**src/rtl/credit_display_ctrl.sv**
```systemverilog
// Binary credit value to four BCD digits via sequential double-dabble, plus a
// time-multiplexed digit scanner with leading-zero blanking for the 7-seg decoder.
module credit_display_ctrl #(
  parameter int unsigned BIN_W    = 14,
  parameter int unsigned SCAN_DIV = 50000
) (
  input  logic             clk,
  input  logic             rst,
  input  logic [BIN_W-1:0] bin_in,
  input  logic             load,
  output logic             busy,
  output logic             ovf,
  output logic [15:0]      bcd_value,
  output logic [3:0]       bcd_digit,
  output logic [3:0]       an
);

  localparam int unsigned DIV_W   = (SCAN_DIV > 1) ? $clog2(SCAN_DIV) : 1;
  localparam int unsigned MAX_VAL = 9999;

  typedef enum logic {StIdle, StConv} state_e;

  state_e      state_q, state_d;
  logic [13:0] bin_q, bin_d;
  logic [15:0] scratch_q, scratch_d;
  logic [3:0]  cnt_q, cnt_d;
  logic        ovf_q, ovf_d;
  logic [15:0] value_q, value_d;
  logic [15:0] adj;
  logic        in_range;
  logic [BIN_W-1:0] clamped;

  assign in_range = (bin_in <= BIN_W'(MAX_VAL));
  assign clamped  = in_range ? bin_in : BIN_W'(MAX_VAL);

  always_comb begin
    state_d   = state_q;
    bin_d     = bin_q;
    scratch_d = scratch_q;
    cnt_d     = cnt_q;
    ovf_d     = ovf_q;
    value_d   = value_q;
    for (int i = 0; i < 4; i++) begin
      adj[4*i +: 4] = (scratch_q[4*i +: 4] >= 4'd5) ? scratch_q[4*i +: 4] + 4'd3
                                                     : scratch_q[4*i +: 4];
    end
    unique case (state_q)
      StIdle: begin
        if (load) begin
          bin_d     = clamped[13:0];
          scratch_d = '0;
          cnt_d     = '0;
          ovf_d     = !in_range;
          state_d   = StConv;
        end
      end
      StConv: begin
        {scratch_d, bin_d} = {adj, bin_q} << 1;
        cnt_d              = cnt_q + 4'd1;
        if (cnt_q == 4'd13) begin
          value_d = scratch_d;
          state_d = StIdle;
        end
      end
      default: state_d = StIdle;
    endcase
  end

  always_ff @(posedge clk or posedge rst) begin
    if (rst) begin
      state_q   <= StIdle;
      bin_q     <= '0;
      scratch_q <= '0;
      cnt_q     <= '0;
      ovf_q     <= 1'b0;
      value_q   <= '0;
    end else begin
      state_q   <= state_d;
      bin_q     <= bin_d;
      scratch_q <= scratch_d;
      cnt_q     <= cnt_d;
      ovf_q     <= ovf_d;
      value_q   <= value_d;
    end
  end

  // Digit scanner: always reads the held result, never the scratch register.
  logic [DIV_W-1:0] div_q;
  logic [1:0]       idx_q, idx_next;
  logic [3:0]       an_q, digit_q;
  logic [3:0]       shown [4];
  logic             lead;
  logic             wrap;

  assign wrap     = (div_q == DIV_W'(SCAN_DIV - 1));
  assign idx_next = idx_q + 2'd1;

  always_comb begin
    lead     = 1'b1;
    shown[0] = value_q[3:0];
    for (int i = 3; i >= 1; i--) begin
      shown[i] = value_q[4*i +: 4];
      if (lead && value_q[4*i +: 4] == 4'd0) begin
        shown[i] = 4'hF;
      end else begin
        lead = 1'b0;
      end
    end
  end

  always_ff @(posedge clk or posedge rst) begin
    if (rst) begin
      div_q   <= '0;
      idx_q   <= 2'd0;
      an_q    <= 4'b1110;
      digit_q <= 4'h0;
    end else if (wrap) begin
      div_q   <= '0;
      idx_q   <= idx_next;
      an_q    <= ~(4'b0001 << idx_next);
      digit_q <= shown[idx_next];
    end else begin
      div_q   <= div_q + DIV_W'(1);
    end
  end

  assign busy      = (state_q == StConv);
  assign ovf       = ovf_q;
  assign bcd_value = value_q;
  assign bcd_digit = digit_q;
  assign an        = an_q;

endmodule

```
**config.mk**
```make
export PLATFORM = asap7
export DESIGN_NAME = credit_display_ctrl
export DESIGN_NICKNAME = d
export VERILOG_FILES = /design/src/rtl/credit_display_ctrl.sv
export SDC_FILE = /design/constraint.sdc
export NUM_CORES = 1
export LEC_CHECK = 0
export ABC_CLOCK_PERIOD_IN_PS = 1804
export BUFFER_PORTS_ARGS = -buffer_cell BUFx2_ASAP7_75t_R
export CORE_MARGIN = 2.5
export CORE_UTILIZATION = 60
export CORNER = WC
export DETAILED_ROUTE_END_ITERATION = 7
export GPL_TIMING_DRIVEN = 0
export PLACE_DENSITY = 0.85
export SYNTH_ARGS = -nofsm -noshare
export SYNTH_HDL_FRONTEND = slang
export SYNTH_SLANG_ARGS = --single-unit
```
**constraint.sdc**
```tcl
# times in ps, capacitances in fF
create_clock -name clk -period 1804 [get_ports clk]
set_input_delay 451 -clock clk [delete_from_list [all_inputs] [get_ports clk]]
set_output_delay 451 -clock clk [all_outputs]
set_load 2 [all_outputs]
```
==> results.md <==
- Synthesized-area fraction occupied by adder cells: 0%
- Largest area contributor in the netlist: DFFASRHQNx1
- Post-CTS repair timing setup buffer count: 0
- Die width: roughly 15 um
- CTS clk-pin slew, worst paths: 58 ps
- Num rows: 37
- Core area: between 100 and 150 sq um
- Outcome: completed
- CP Capture Type: output pin
- Clock power share: 14.2%
- # IOs: 43
- Placed Cells: 625
- CP startpoint kind: register
- Post-cts resize count: 0
- Syn Area/Cell: around 0.15 sq um
- Clock Tree Buf Depth: 2
- Routed len/inst: about 1.9 um
- Final Skew: 9.12 ps
- Filler cells: 525
- RSZ-0062 raised after global routing: no
- Internal power: roughly 110 uW
- Layout area overhead: 17.5%
- Post-synthesis share of cell area spent on xor and xnor gates: 4.10%
- Arrival time worst endpoint: ~440 ps
- Simple-Gate Fraction of Synth Area: between 20 and 25%
- Switch Pwr: 68.6 uW
- Seq/Total Area, Yosys: 47.3%
- Relative slew slack: 64.5%
- Combinational Power Share: 47.4%
- # DRC: 0
- Minimum clock period: roughly 900 ps
- RePlAce Congestion: roughly 0.52
- Total power: 178 uW
- Post-route insts no fill: 641
- Max FO, Critical Path: 10
- Complex-gate fraction of the synthesized area: 21.8%
- Final hold violations: 0
- CTS Buf Count: 9
- Worst Tran Pin Value: 114 ps
- DP HPWL: 923 um
- Synth top area share: 47.3%
- Leakage power: 0.710 uW
- Total track usage: 6.33%
- Worst-skew pair later-pin latency: 98 ps
- CTS Hold Bufs: 0
- Fin. max-slew vios: 0
- Share of layout cells above drive strength 1: a little under a third
- Max_cap viols: 0
- Sequential share of power: 38.4%
- Synthesized flop and latch total: 78
- ANT cells: 0
- FF/Latch Area: 29.6 sq um
- Top post-synthesis cells by area: DFFASRHQNx1 (47%), AO21x1 (5.3%), OAI21x1 (4.9%)
- TritonCTS clock tree: built
- Min-delay worst type: reg -> reg
- Cell Pwr Density: 2430 mW/mm^2
- Initial Util: 61.6%
- WS Path Type: reg -> out
- Final net count: 579
- Die Y: 15.2 um
- Wire length of the first global-routing pass: 1940 um
- TritonCTS sink count: 78
- DIE AREA: ~230 sq um
- Root Driver: BUFx2
- Vias per inst: a little under 7
- I/O Buffers: 42
- DR iter-0 viols: 94
- Final wirelength: 1200 um
- Peak supply drop: 812 uV
- Largest net degree at the start of global routing: 34
- Multi-input combinational cell area: 28.8 sq um
- Pre-antenna DRT Iters: 3
- Grt total ovfl: 0
- # H-tree levels: 3
- Vias in the first global route: 4052
- WHS: 73.9 ps
- Post-route ant nets: 0
- Final TNS setup: 0 ps
- Synth Instances: 430
- Synthesized area: 62.5 sq um
- Switching share of power: 38.5%
- CP Data Required Time: 1353 ps
- Largest family of logic cells by synthesized area: compound AO/OA/AOI/OAI gates
- Total number of vias: 4364
- Max Clk Rate: 1120 MHz
- Ys Warns: 1
- Synth cell types: 33
- Final-report setup violation count: 0
- Final period utilization: 49.5%
-- worst max-delay path: stages (launching register included) --
cell and delay (ps):
DFFASRHQNx1 135, INVx1 40, BUFx2 58, BUFx2 63
BUFx2 46
-- synthesized netlist by cell type (all sizes together) --
cell       number
TIEHI           1
AO21           38
OR2            12
NAND2          32
OA22            3
OR3            24
OA211          10
AO221           3
NOR2            6
INV            48
BUF            26
AND5            1
OR5             4
OA31            1
OA21           24
OA33            1
AND2           15
OAI21          26
OAI22           3
NOR3            3
AND4            8
AOI221          1
XNOR2           7
AOI21          13
AND3           17
OR4            14
AO32            2
XOR2            9
DFFASRHQN      78
-- sequential cells by signal (all words and copies together), names as in the netlist --
name / count
idx_q: 2
an: 4
bin_q: 14
cnt_q: 4
bcd_value: 16
busy: 1
div_q: 16
bcd_digit: 4
scratch_q: 16
ovf: 1
-- cell usage in the layout, fill, tap and decap left out, drive strengths merged --
master | synthesis | routed
OAI21 | 26 | 26
AO21 | 38 | 38
NOR2 | 6 | 6
OR2 | 12 | 12
AO32 | 2 | 2
TIEHI | 1 | 78
XNOR2 | 7 | 7
OA21 | 24 | 24
OA22 | 3 | 3
AND4 | 8 | 8
OAI22 | 3 | 3
XOR2 | 9 | 9
NOR3 | 3 | 3
BUF | 26 | 85
OA211 | 10 | 10
AND3 | 17 | 17
OR5 | 4 | 4
AND5 | 1 | 1
DFFASRHQN | 78 | 78
INV | 48 | 49
AOI221 | 1 | 1
OR3 | 24 | 24
OA31 | 1 | 1
OA33 | 1 | 1
AO221 | 3 | 3
AND2 | 15 | 15
OR4 | 14 | 14
AOI21 | 13 | 13
NAND2 | 32 | 32
-- per-layer routing --
metal	track usage, %	routed length (um)	vias up
M1	-	-	1664
M6	0	0	0
M3	13.4	623	254
M4	2.11	121	36
M2	13.6	422	2410
M7	0	0	-
M5	1.61	29	0
-- worst paths after layout --
| path | from | endpoint | slack, ps | depth (start not counted) |
|---|---|---|---|---|
| min in group asynchronous | rst | bin_q[9] | 358 | 2 |
| hold reg to reg | bin_q[12] | bin_q[13] | 74 | 1 |
| setup / recovery | busy | busy | 911 | 4 |
| setup reg to reg | cnt_q[0] | bcd_value[2] | 1358 | 6 |
| max in group asynchronous | rst | an[3] | 1334 | 3 |
| hold / removal | bin_q[12] | bin_q[13] | 74 | 1 |
-- power groups by stage --
stage	sequential (uW)	combinational (uW)	clock, uW
after floorplan	67.2	70.5	0
after global placement	69.1	82.6	0
after detailed placement	69.3	84.6	0
after CTS	68.3	84.8	25.5
after global routing	69.5	89.1	26.9
final	68.4	84.5	25.3
-- layout make-up --
cell class,instances,share of cell area [%]
plain buffers,26,2.70
clock buffers,15,2.16
well taps,74,2.94
repair buffers,44,5.04
tie cells,78,4.64
flip-flops and latches,78,40.2
inverters,48,2.92
clock inverters,1,0.119
multi-input cells,277,39.2
-- cell families after synthesis --
| logic type | Yosys count |
|---|---|
| AOI/OAI and AO/OA | 125 |
| other | 1 |
| buffers and inverters | 74 |
| and+or+nand+nor | 136 |
| DFF | 78 |
| xor gates and xnor gates | 16 |
-- metrics by stage --
step | setup WS (ps) | util [%] | instance area, sq um
after detailed placement | 1027 | 70.8 | 71.8
after CTS | 907 | 72.4 | 73.5
final | 911 | 72.4 | 73.5
after floorplan | 871 | - | 65.9
after global routing | 884 | 72.4 | 73.5
after global placement | 728 | 70.1 | 71.1
Power figures use the tool's default switching activity.
